`src/rtl/shift_pkg.sv`:
```
// Shared definitions for the shift arbiter slice: operation encodings and widths.
package shift_pkg;

    localparam int unsigned XLEN32 = 32;
    localparam int unsigned CNT_W  = 16;

    typedef enum logic [1:0] {
        SH_SLL  = 2'b00,
        SH_SRL  = 2'b01,
        SH_SRA  = 2'b10,
        SH_PASS = 2'b11
    } sh_op_e;

endpackage

```
`src/rtl/shift_arbiter_shifter.sv`:
```
// Combinational 32-bit shifter: logical left/right, arithmetic right, or pass-through.
module Shifter
    import shift_pkg::*;
(
    input  logic [XLEN32-1:0] data,
    input  logic [4:0]        shamt,
    input  logic [1:0]        ctrl,
    output logic [XLEN32-1:0] result
);

    sh_op_e op;

    always_comb begin
        op     = sh_op_e'(ctrl);
        result = data;
        case (op)
            SH_SLL:  result = data << shamt;
            SH_SRL:  result = data >> shamt;
            SH_SRA:  result = $unsigned($signed(data) >>> shamt);
            default: result = data;
        endcase
    end

endmodule

```
`src/rtl/shift_arbiter.sv`:
```
// Two-requester round-robin front end sharing one shifter through a one-entry result slot.
module shift_arbiter
    import shift_pkg::*;
(
    input  logic              clk,
    input  logic              rst_n,
    input  logic              req0_valid,
    output logic              req0_ready,
    input  logic [XLEN32-1:0] req0_data,
    input  logic [4:0]        req0_shamt,
    input  logic [1:0]        req0_ctrl,
    input  logic              req1_valid,
    output logic              req1_ready,
    input  logic [XLEN32-1:0] req1_data,
    input  logic [4:0]        req1_shamt,
    input  logic [1:0]        req1_ctrl,
    output logic              rsp_valid,
    input  logic              rsp_ready,
    output logic              rsp_id,
    output logic [XLEN32-1:0] rsp_result,
    output logic              busy,
    output logic [CNT_W-1:0]  grant_cnt0,
    output logic [CNT_W-1:0]  grant_cnt1
);

    logic              last_grant;
    logic              slot_free;
    logic              any_valid;
    logic              gnt_id;
    logic              accept;
    logic [XLEN32-1:0] sh_data;
    logic [4:0]        sh_shamt;
    logic [1:0]        sh_ctrl;
    logic [XLEN32-1:0] sh_result;

    // Grant depends only on request valids and the pointer, never on slot contents.
    always_comb begin
        slot_free = !rsp_valid || rsp_ready;
        any_valid = req0_valid || req1_valid;
        if (req0_valid && req1_valid) begin
            gnt_id = ~last_grant;
        end else begin
            gnt_id = !req0_valid;
        end
        accept     = any_valid && slot_free;
        req0_ready = accept && !gnt_id;
        req1_ready = accept && gnt_id;
        sh_data    = gnt_id ? req1_data  : req0_data;
        sh_shamt   = gnt_id ? req1_shamt : req0_shamt;
        sh_ctrl    = gnt_id ? req1_ctrl  : req0_ctrl;
        busy       = rsp_valid || any_valid;
    end

    Shifter u_shifter (
        .data   (sh_data),
        .shamt  (sh_shamt),
        .ctrl   (sh_ctrl),
        .result (sh_result)
    );

    always_ff @(posedge clk or negedge rst_n) begin
        if (!rst_n) begin
            rsp_valid  <= 1'b0;
            rsp_id     <= 1'b0;
            rsp_result <= '0;
            last_grant <= 1'b1;
            grant_cnt0 <= '0;
            grant_cnt1 <= '0;
        end else begin
            if (accept) begin
                rsp_valid  <= 1'b1;
                rsp_id     <= gnt_id;
                rsp_result <= sh_result;
                last_grant <= gnt_id;
                if (!gnt_id && grant_cnt0 != '1) grant_cnt0 <= grant_cnt0 + 1'b1;
                if (gnt_id && grant_cnt1 != '1)  grant_cnt1 <= grant_cnt1 + 1'b1;
            end else if (rsp_ready) begin
                rsp_valid <= 1'b0;
            end
        end
    end

endmodule
```
`config.mk`:
```
export PLATFORM = ihp-sg13g2
export DESIGN_NAME = shift_arbiter
export DESIGN_NICKNAME = d
export VERILOG_FILES = /design/src/rtl/shift_pkg.sv /design/src/rtl/shift_arbiter_shifter.sv /design/src/rtl/shift_arbiter.sv
export SDC_FILE = /design/constraint.sdc
export NUM_CORES = 1
export LEC_CHECK = 0
export ABC_AREA = 0
export BUFFER_PORTS_ARGS = -buffer_cell sg13g2_buf_2
export CAP_MARGIN = 5
export CORE_UTILIZATION = 50
export CTS_CLUSTER_SIZE = 8
export DETAILED_ROUTE_END_ITERATION = 10
export PLACE_DENSITY = 0.83
export RECOVER_POWER = 50
export SLEW_MARGIN = 10
export SYNTH_ARGS = -nofsm -noshare
export SYNTH_HDL_FRONTEND = slang
export SYNTH_HIERARCHICAL = 1
export SYNTH_SLANG_ARGS = --single-unit
```
`constraint.sdc`:
```
create_clock -name clk -period 3.4 [get_ports clk]
set_input_delay 0.85 -clock clk [delete_from_list [all_inputs] [get_ports clk]]
set_output_delay 0.85 -clock clk [all_outputs]
set_load 0.005 [all_outputs]
```
==> results of run 1 <==
## how the worst max path moves through the flow
stage | startpoint | to | cells after the start
global route | req1_valid | rsp_result[14] | 11
global placement | req1_valid | rsp_result[14] | 11
CTS | req1_valid | rsp_result[14] | 11
finish | req1_valid | rsp_result[27] | 13
floorplan | req1_valid | rsp_result[5] | 13
detailed placement | req1_valid | rsp_result[14] | 11
## state kept, by name, summed over array words and instances, names as in the netlist
signal / flops
rsp_id: 1
last_grant: 1
rsp_valid: 1
rsp_result: 32
grant_cnt0: 16
grant_cnt1: 16
## metrics by stage
stage | utilization, % | instance area, µm²
after floorplan | - | 13400
after global placement | 56.4 | 14600
after detailed placement | 56.4 | 14600
after CTS | 59.5 | 15400
final | 59.3 | 15400
after global routing | 59.3 | 15400
## synthesized netlist by cell type, types with 22 or more instances
| library cell | n |
|---|---|
| nand2b_1 | 22 |
| dfrbpq_1 | 67 |
| nand4_1 | 22 |
| nor2_1 | 28 |
| nand3_1 | 33 |
| mux2_1 | 192 |
| buf_2 | 23 |
| a21oi_1 | 32 |
| o21ai_1 | 34 |
| nand2_1 | 63 |
| buf_1 | 48 |
| mux4_1 | 40 |
| and2_1 | 34 |
| a22oi_1 | 47 |
## layout make-up
cell class | instances | share of cell area [%]
timing repair buffer | 253 | 13.6
multi-input combinational | 645 | 59.1
clock inverter | 13 | 0.461
clock buffer | 17 | 4.88
inverter | 15 | 0.555
sequential | 67 | 21.4
## per-layer routing
layer   track usage [%]  part of all wire, %  vias to the layer above
Metal4             1.01                  8.9                       19
Metal5           0.0446                 0.35                        -
Metal2             27.1                   45                     3385
Metal1                -                    -                     3522
Metal3             18.4                   46                      447
## power groups by stage
| stage | Clock [mW] | Sequential, mW | Combinational (mW) |
|---|---|---|---|
| floorplan | 0 | 1.42 | 0.845 |
| global placement | 0 | 1.45 | 1.22 |
| detailed placement | 0 | 1.45 | 1.24 |
| CTS | 1.01 | 1.44 | 1.25 |
| global route | 1.04 | 1.45 | 1.33 |
| finish | 0.994 | 1.43 | 1.23 |
## worst min-delay path: cells and delay by family (launching register included)
kind            cells  cell delay (ns)
buf+inv             1             0.04
flops               1             0.18
compound gates      1             0.05
## kinds of logic after synthesis
group	share of synthesized area, %
flops	24.4
xor+xnor	1.19
simple gates	17.0
mux	37.7
buf+inv	7.96
compound gates	11.6
==> results.txt, run 1 <==
----------------------------------------------------
[Yosys]
  Synth Cell Area ... ~13000 µm²
  Synthesized instance count ... ~800
  Number of register bits inferred by synthesis ... 67
  Mapped Nets ... between 900 and 1000
  Top_reg_cell synth ... dfrbpq_1
  Top cell type's share of synthesized area ... between 20% and 30%
  Mean instance size in the synthesized netlist ... roughly 16 µm²
  Count of distinct cell types in the synthesized netlist ... 38
  Share of synthesized area occupied by flip-flops and latches ... roughly a quarter
  YS warnings ... 4
  Biggest area consumer among synthesized cells ... mux2_1
  Main area contributors after synthesis ... mux2_1 (26%), dfrbpq_1 (24%), mux4_1 (11%)

[Clock tree]
  Clk pin slew, worst setup/hold paths ... ~0.030 ns
  Longest Clk Path Bufs ... 2
  CTS tree ... done
  H-tree levels ... 4
  Post-cts resize count ... 0
  Root buffer cell ... buf_8
  Worst skew pair latency ... roughly 0.29 ns
  Count of buffers added by post-CTS timing repair for setup ... 0
  Total CTS buffers ... 17
  Clock sink total ... 67
  Hold buffer count at CTS ... 0

[Setup path]
  Cells along the critical path ... buf_1 -> nand2_1 -> nand2_1 -> mux2_1 -> buf_1 -> buf_2 -> mux4_1 -> mux2_1 -> and2_1 -> a21o_1 -> a22oi_1 -> nand3_1 -> mux2_1
  Kind of cell adding the most delay to the critical path ... multiplexers
  Slack of the worst reg-to-reg path ... roughly 0.97 ns
  Endpoint of the lowest-slack register-to-register path ... rsp_result[27]
  CP bufs+invs ... 3
  Critical R2R Launch ... last_grant
  Cell mode on critical path ... mux2_1
  Endpoint class of the critical path ... register
  Max stage delay cell, worst path ... mux2_1
  Type of the setup path with the least slack ... in -> reg
  Element type at the critical path start ... input port
  Data required, critical path ... roughly 3.6 ns
  Crit path DAT ... between 3 and 4 ns
  Worst reg-to-reg path cell count ... 12
  Max FO, Critical Path ... 8
  Max incr delay on CP ... roughly 0.35 ns

[Power and ir drop]
  Combinational share of power ... about 34%
  Overall power of the completed layout ... between 3 and 4 mW
  Clock network fraction of design power ... around 27%
  Flop pwr share ... between 30 and 40%
  P_int ... around 2.6 mW
  Worst VDD drop ... ~0.0054 V
  Leak ... 761 nW
  Total power divided by cell area ... 238 nW/µm²
  Switching Share ... between 20 and 30%
  Net switching power ... ~1.0 mW

[Global routing]
  Overflow left after global routing ... 0
  Wire length of the first global-routing pass ... 51.9 mm
  Antenna violations before repair ... 0
  Number of global-route vias before repair ... approximately 7300
  Total GRT Usage ... 11.4%
  Largest net degree at the start of global routing ... 17

[Final layout]
  Final std cells w/o fill ... 1010
  Area occupied by multi-input gates ... ~9100 µm²
  Total inserted antenna cells ... 0
  Fillers ... 1392
  Commonest non-fill, non-tap cells in the layout ... mux2_1 (192), buf_1 (129), buf_2 (121), dfrbpq_1 (67), nand2_1 (63)
  Fin nets ... between 1000 and 1500
  Area delta synth->final ... 14.3%
  Ratio of cells with drive above 1 in the final layout ... approximately 15%
  Register area ... around 3300 µm²
  Commonest non-fill, non-tap cell in the layout ... mux2_1

[Outcome]
  Failing checks ... fanout limit
  Outcome ... finished, violations left

[Die]
  Die footprint ... a little under 40000 µm²
  Die height ... between 150 and 200 µm
  Die X ... approximately 200 µm
  Initial Utilization ... 51.8%
  Well-Tap Cells ... 0
  Number of top-level pins ... around 150
  Area of the core ... roughly 26000 µm²
  Number of standard-cell rows in the floorplan ... 42

[Min path]
  Terminating pin of the worst hold path ... grant_cnt1[6]
  Hold Path Cell Cnt ... 2
  Hold Path Origin ... grant_cnt1[6]
  Hold Crit Class ... reg -> reg

[Detailed routing]
  1st-pass router iterations ... 5
  WL final ... 34.5 mm
  Metal4 WL ... 3.07 mm
  Via/cell ratio ... roughly 7.3
  # DRC ... 0
  WL Metal2 ... 15.5 mm
  Number of nets with antenna violations after routing ... 0
  Routed len/inst ... approximately 34 µm
  Number of design-rule violations left by the first detailed-router iteration ... between 800 and 900
  Total via count in the routed design ... 7373
  Detailed-routed wire length on Metal3 ... 15.7 mm

[STA]
  Endpoints failing setup ... 0
  Setup skew after layout ... 0.00615 ns
  Worst Tran Pin Value ... between 0.4 and 0.5 ns
  Peak Freq ... approximately 0.34 GHz
  Period minus WS final ... 2.91 ns
  Sum Neg Setup Slack ... 0 ns
  Endpoints failing hold ... 0
  Number of pins with negative max-slew slack in the final report ... 0
  Final cycle utilization of the critical path ... 85.7%
  Number of max-fanout violations in the final report ... 1
  RSZ-0062 raised after global routing ... no
  Worst hold-check slack ... around 0.31 ns
  Setup slack of the critical path after layout ... between 0.4 and 0.5 ns
  Slew headroom ... 80.8%

[Placed design]
  Pre-CTS setup slack ... around 0.28 ns
  Count of input and output buffers ... between 150 and 200
  Estimated wirelength of the detail-placed design ... about 29 mm
  Gpl congestion ... 0.599
  Cell count after placement ... a little under 1000

[Job]
  Maximum capacitance violations ... 0

----------------------------------------------------
Power figures use the tool's default switching activity.
==> run 2, diff against run 1 <==
--- a/config.mk
+++ b/config.mk
@@ -11,7 +11,7 @@
 export CORE_UTILIZATION = 50
 export CTS_CLUSTER_SIZE = 8
 export DETAILED_ROUTE_END_ITERATION = 10
-export PLACE_DENSITY = 0.83
+export PLACE_DENSITY = 0.72
 export RECOVER_POWER = 50
 export SLEW_MARGIN = 10
 export SYNTH_ARGS = -nofsm -noshare
==> run 2 against run 1 <==
Net effect: the flow still finishes with violations (fanout limit); global-route usage up 0.11 points; register-to-register slack worse by 0.09 ns; power up 0.79%; sequential power about the same; die area unchanged; largest power group unchanged; clock skew down 0.0019 ns; core utilization up 0.50 points.
==> results.txt, run 2 (same netlist as run 1, synthesis figures left out) <==
----------------------------------------------------
[Outcome]
  Outcome ... finished, violations left
  Failing checks ... fanout limit

[Clock tree]
  CTS tree ... done
  Longest Clk Path Bufs ... 2
  Worst skew pair latency ... around 0.29 ns
  Clk pin slew, worst setup/hold paths ... around 0.03 ns
  Hold buffer count at CTS ... 0
  Clock sink total ... between 60 and 70
  Count of buffers added by post-CTS timing repair for setup ... 0
  H-tree levels ... 4
  Root buffer cell ... buf_8
  Total CTS buffers ... 17
  Post-cts resize count ... 0

[STA]
  Number of max-fanout violations in the final report ... 1
  Slew headroom ... approximately 80%
  Worst hold-check slack ... approximately 0.3 ns
  Worst Tran Pin Value ... around 0.5 ns
  Endpoints failing setup ... 0
  Sum Neg Setup Slack ... 0 ns
  Setup skew after layout ... roughly 0.0042 ns
  Endpoints failing hold ... 0
  Final cycle utilization of the critical path ... 86.7%
  Period minus WS final ... around 2.9 ns
  RSZ-0062 raised after global routing ... no
  Number of pins with negative max-slew slack in the final report ... 0
  Peak Freq ... approximately 0.34 GHz

[Detailed routing]
  # DRC ... 0
  Number of design-rule violations left by the first detailed-router iteration ... 629
  1st-pass router iterations ... 4
  Total via count in the routed design ... 7351
  Routed len/inst ... roughly 34 µm
  Via/cell ratio ... about 7
  Number of nets with antenna violations after routing ... 0
  WL final ... around 35 mm

[Global routing]
  Overflow left after global routing ... 0
  Wire length of the first global-routing pass ... around 52 mm
  Number of global-route vias before repair ... around 7400
  Total GRT Usage ... a little under an eighth
  Antenna violations before repair ... 0
  Largest net degree at the start of global routing ... 17

[Power and ir drop]
  Leak ... 749 nW
  Total power divided by cell area ... around 240 nW/µm²
  Clock network fraction of design power ... ~27%
  Net switching power ... about 1.0 mW
  Flop pwr share ... 38.9%
  Worst VDD drop ... 0.00434 V
  Combinational share of power ... 33.9%
  P_int ... around 2.7 mW
  Switching Share ... between 20 and 30%
  Overall power of the completed layout ... ~3.7 mW

[Setup path]
  Data required, critical path ... around 3.6 ns
  Crit path DAT ... 3.12 ns
  Element type at the critical path start ... input port
  Worst reg-to-reg path cell count ... 13
  Endpoint class of the critical path ... register
  Type of the setup path with the least slack ... in -> reg
  Max FO, Critical Path ... 8

[Final layout]
  Commonest non-fill, non-tap cell in the layout ... mux2_1
  Max FFs per register ... 32
  Ratio of cells with drive above 1 in the final layout ... between 10% and 20%
  Utilization after layout ... about three fifths
  Most flop-heavy register ... rsp_result
  Total inserted antenna cells ... 0
  Fillers ... roughly 1400
  Fin nets ... about 1100
  Commonest non-fill, non-tap cells in the layout ... mux2_1 (192), buf_2 (141), buf_1 (122), dfrbpq_1 (67), nand2_1 (63)
  Registers with the most flip-flops ... rsp_result (32), grant_cnt0 (16), grant_cnt1 (16)
  Area delta synth->final ... 15.3%

[Die]
  Die footprint ... roughly 40000 µm²
  Number of top-level pins ... around 150
  Well-Tap Cells ... 0
  Die X ... ~200 µm
  Area of the core ... roughly 26000 µm²
  Initial Utilization ... about half
  Die height ... about 200 µm
  Number of standard-cell rows in the floorplan ... 42

[Placed design]
  Estimated wirelength of the detail-placed design ... 28.9 mm
  Count of input and output buffers ... about 150
  Gpl congestion ... around 0.61

[Min path]
  Hold Path Cell Cnt ... 2
  Hold Crit Class ... reg -> reg

[Job]
  Maximum capacitance violations ... 0

----------------------------------------------------
run 2: cell count changes in the layout (fill, tap and decap cells not counted):
cell	change
buf_2	+20
nor4_2	-1
buf_4	-1
nor4_1	+1
buf_8	+1
buf_1	-7
run 2: worst paths after layout:
check / endpoint / start / slack (ns)
worst min register to register: grant_cnt1[6] / grant_cnt1[6] / 0.30
max in group asynchronous: rsp_result[5] / rst_n / 1.91
min in group asynchronous: rsp_id / rst_n / 0.81
worst max-delay path: rsp_result[27] / req1_valid / 0.45
worst max register to register: rsp_result[27] / last_grant / 0.88
worst min-delay path: grant_cnt1[6] / grant_cnt1[6] / 0.30
run 2: final cells by class:
cell class                      count  area, µm²  share of cell area (%)
Sequential cell                    67       3280                    21.2
Clock inverter                     13       70.8                   0.457
Clock buffer                       17        749                    4.84
Inverter                           15       85.3                   0.551
Multi-Input combinational cell    645       9070                    58.6
Timing Repair Buffer              266       2230                    14.4
run 2: worst max-delay path, cell delays in order:
cell and delay, ns:
buf_2 0.08, nand2_1 0.06, nand2_1 0.21, buf_4 0.15, buf_1 0.16, mux2_1 0.23
buf_1 0.23, buf_1 0.25, mux2_1 0.24, and2_1 0.09, a21o_1 0.13, a22oi_1 0.10
nand3_1 0.17, mux2_1 0.15
run 2: metal layers:
metal	track usage [%]	wire (µm)	share of wire, %
Metal2	25.7	15500	44
Metal3	20.3	17200	49
Metal4	0.649	2180	6.2
Metal5	0	30	0.086
run 2: through the flow:
step | instances | cell area, µm² | setup slack (ns)
global route | 1023 | 15500 | 0.312
CTS | 1023 | 15500 | 0.472
floorplan | 820 | 13400 | 0.673
detailed placement | 993 | 14700 | 0.151
finish | 1023 | 15500 | 0.453
global placement | 993 | 14700 | 0.223
run 2: power groups by stage:
| stage | Sequential [mW] | Combinational, mW | Clock, mW |
|---|---|---|---|
| after global routing | 1.46 | 1.34 | 1.05 |
| after global placement | 1.45 | 1.24 | 0 |
| after detailed placement | 1.45 | 1.25 | 0 |
| final | 1.44 | 1.25 | 1.00 |
| after CTS | 1.44 | 1.25 | 1.01 |
| after floorplan | 1.42 | 0.845 | 0 |
==> run 3, diff against run 2 <==
--- a/config.mk
+++ b/config.mk
@@ -11,10 +11,9 @@
 export CORE_UTILIZATION = 50
 export CTS_CLUSTER_SIZE = 8
 export DETAILED_ROUTE_END_ITERATION = 10
-export PLACE_DENSITY = 0.72
+export PLACE_DENSITY = 0.71
 export RECOVER_POWER = 50
 export SLEW_MARGIN = 10
 export SYNTH_ARGS = -nofsm -noshare
 export SYNTH_HDL_FRONTEND = slang
-export SYNTH_HIERARCHICAL = 1
 export SYNTH_SLANG_ARGS = --single-unit
==> constraint.sdc (replaced) <==
create_clock -name clk -period 2.75 [get_ports clk]
set_input_delay 0.6875 -clock clk [delete_from_list [all_inputs] [get_ports clk]]
set_output_delay 0.6875 -clock clk [all_outputs]
set_load 0.005 [all_outputs]
==> run 3 against run 2 <==
Net effect: the flow still finishes with violations (fanout limit); critical path depth decreased by 3; count of clock-buffer cells in the layout unchanged; final area increased by 18%; clock skew increased by 0.022 ns; sequential share of layout area decreased by 3.2 points; power increased by 21%; largest cell class unchanged.
==> results.txt, run 3 <==
----------------------------------------------------
[STA]
  Endpoints failing hold ... 0
  Peak Freq ... 0.430 GHz
  Endpoints failing setup ... 0
  Setup skew after layout ... around 0.026 ns
  Sum Neg Setup Slack ... 0 ns
  Slew headroom ... between 80% and 90%
  Number of pins with negative max-slew slack in the final report ... 0
  Number of max-fanout violations in the final report ... 1
  Worst Tran Pin Value ... about 0.45 ns
  Period minus WS final ... about 2.3 ns
  RSZ-0062 raised after global routing ... no
  Final cycle utilization of the critical path ... 84.5%

[Power and ir drop]
  Net switching power ... between 1 and 1.5 mW
  Flop pwr share ... between 30% and 40%
  Leak ... a little over 900 nW
  Switching Share ... 30.2%
  Total power divided by cell area ... around 250 nW/µm²
  Worst VDD drop ... about 0.0075 V
  Combinational share of power ... around a third
  Clock network fraction of design power ... 28.4%
  P_int ... 3.12 mW

[Setup path]
  Endpoint of the lowest-slack register-to-register path ... rsp_result[23]
  Element type at the critical path start ... input port
  Kind of cell adding the most delay to the critical path ... buffers and inverters
  Slack of the worst reg-to-reg path ... 0.77 ns
  Max FO, Critical Path ... 8
  Max incr delay on CP ... roughly 0.23 ns
  Max stage delay cell, worst path ... mux2_1
  Endpoint class of the critical path ... register
  Critical R2R Launch ... last_grant
  Cells along the critical path ... buf_1 -> buf_1 -> a21oi_1 -> nor2_1 -> buf_2 -> buf_2 -> mux2_1 -> mux2_1 -> a22oi_1 -> nand4_1 -> nor2b_1
  Type of the setup path with the least slack ... in -> reg
  Crit path DAT ... ~2.5 ns
  CP bufs+invs ... 4
  Data required, critical path ... 2.94 ns
  Worst reg-to-reg path cell count ... 11

[Final layout]
  Total inserted antenna cells ... 0
  Finished Cell Area ... about 18000 µm²
  Fin nets ... ~1400
  Max FFs per register ... 32
  Registers with the most flip-flops ... rsp_result (32), grant_cnt0 (16), grant_cnt1 (16)
  Commonest non-fill, non-tap cell in the layout ... buf_1
  Ratio of cells with drive above 1 in the final layout ... 12.1%
  Fillers ... 1871
  Most flop-heavy register ... rsp_result
  Area delta synth->final ... 13.3%
  Commonest non-fill, non-tap cells in the layout ... buf_1 (189), mux2_1 (136), buf_2 (132), a21oi_1 (120), o21ai_1 (77)
  Final std cells w/o fill ... 1352

[Yosys]
  YS warnings ... 1
  Top cell type's share of synthesized area ... 20.4%
  Compound-Gate Fraction of Synth Area ... 22.9%
  Mean instance size in the synthesized netlist ... 14.3 µm²
  Dominant combinational cell family by area after synthesis ... multiplexers
  Share of synthesized area occupied by flip-flops and latches ... 20.4%
  Number of register bits inferred by synthesis ... 67
  Biggest area consumer among synthesized cells ... dfrbpq_1
  List of most frequent post-synthesis cells ... mux2_1 (136), a21oi_1 (120), o21ai_1 (77)
  Synth Cell Area ... between 15000 and 20000 µm²
  Fraction of synthesized area in multiplexers ... between 20% and 30%
  Main area contributors after synthesis ... dfrbpq_1 (20%), mux2_1 (15%), mux4_1 (9.7%)
  Synthesized-area fraction occupied by xor and xnor cells ... 2.79%
  Leading cell type by number of instances after synthesis ... mux2_1
  Mapped Nets ... roughly 1200
  Count of distinct cell types in the synthesized netlist ... 37
  Synthesized instance count ... ~1100
  Top_reg_cell synth ... dfrbpq_1
  Simple-gate share of the synthesized area ... around a fifth

[Min path]
  Hold Path Origin ... grant_cnt1[4]
  Hold Crit Class ... reg -> reg
  Terminating pin of the worst hold path ... grant_cnt1[4]
  Hold Path Cell Cnt ... 1

[Clock tree]
  H-tree levels ... 4
  Post-cts resize count ... 0
  Longest Clk Path Bufs ... 2
  Clk pin slew, worst setup/hold paths ... around 0.030 ns
  Clock sink total ... 67
  CTS tree ... done
  Hold buffer count at CTS ... 0
  Count of buffers added by post-CTS timing repair for setup ... 0
  Worst skew pair latency ... around 0.31 ns
  Root buffer cell ... buf_8
  Total CTS buffers ... 17

[Placed design]
  Area after DPL ... ~18000 µm²
  Estimated wirelength of the detail-placed design ... between 40 and 50 mm
  Cell count after placement ... around 1300
  Gpl congestion ... between 0.6 and 0.7
  Count of input and output buffers ... 151

[Global routing]
  Total GRT Usage ... approximately 14%
  Wire length of the first global-routing pass ... around 73 mm
  Antenna violations before repair ... 0
  Largest net degree at the start of global routing ... 17
  Number of global-route vias before repair ... 9977
  Overflow left after global routing ... 0

[Outcome]
  Outcome ... finished, violations left
  Failing checks ... fanout limit

[Detailed routing]
  Number of design-rule violations left by the first detailed-router iteration ... roughly 1300
  Routed len/inst ... around 37 µm
  # DRC ... 0
  WL final ... 49.9 mm
  Number of nets with antenna violations after routing ... 0
  1st-pass router iterations ... 5
  Via/cell ratio ... roughly 7.6
  Total via count in the routed design ... roughly 10000

[Die]
  Initial Utilization ... just over 50%
  Well-Tap Cells ... 0
  Number of top-level pins ... approximately 150
  Die footprint ... roughly 46000 µm²
  Die X ... around 210 µm
  Area of the core ... between 30000 and 40000 µm²
  Die height ... 215 µm
  Number of standard-cell rows in the floorplan ... 47

[Job]
  Maximum capacitance violations ... 0

----------------------------------------------------
## run 3: metrics by stage
stage / utilization, % / hold slack [ns] / power [mW] / worst slack, ns
finish: 57.4 / 0.287 / 4.47 / 0.425
global placement: 55.0 / 0.279 / 3.19 / 0.272
detailed placement: 55.0 / 0.283 / 3.20 / 0.270
CTS: 57.6 / 0.292 / 4.48 / 0.517
global route: 57.4 / 0.302 / 4.67 / 0.334
floorplan: - / 0.274 / 2.64 / 0.626
## run 3: worst max-delay path by stage
stage	from	end	slack, ns	cells after the start
2_1_floorplan	req0_valid	req1_ready	0.63	7
3_3_place_gp	req1_valid	rsp_result[8]	0.27	13
3_5_place_dp	req1_shamt[0]	rsp_result[23]	0.27	11
4_1_cts	req1_valid	req0_ready	0.52	7
5_1_grt	req0_valid	req1_ready	0.33	6
6_report	req0_valid	rsp_result[23]	0.43	11
## run 3: metal layers
metal	vias to the layer above	wire (µm)	GRT usage, %
Metal4	67	5290	1.48
Metal3	706	22300	22.5
Metal2	4761	21500	33.4
Metal5	-	794	0.508
Metal1	4719	-	-
## run 3: cells by family (layout without fill, tap and decap cells)
group,after synthesis,in the layout
compound gates,342,342
xor+xnor,31,31
buf+inv,162,389
flops,67,67
mux,178,178
simple gates,345,345
## run 3: layout make-up
type                       count  area (µm²)  area share (%)
multi-input combinational    896       11300            61.9
sequential                    67        3280            18.0
inverter                      34         192            1.05
clock buffer                  17         749            4.11
clock inverter                13        70.8           0.388
timing repair buffer         325        2650            14.5
## run 3: power groups by stage
stage               Sequential, mW  Combinational (mW)  Clock, mW
floorplan                     1.66               0.981          0
global placement              1.67                1.52          0
detailed placement            1.67                1.53          0
CTS                           1.66                1.54       1.29
global route                  1.67                1.65       1.34
finish                        1.66                1.55       1.27
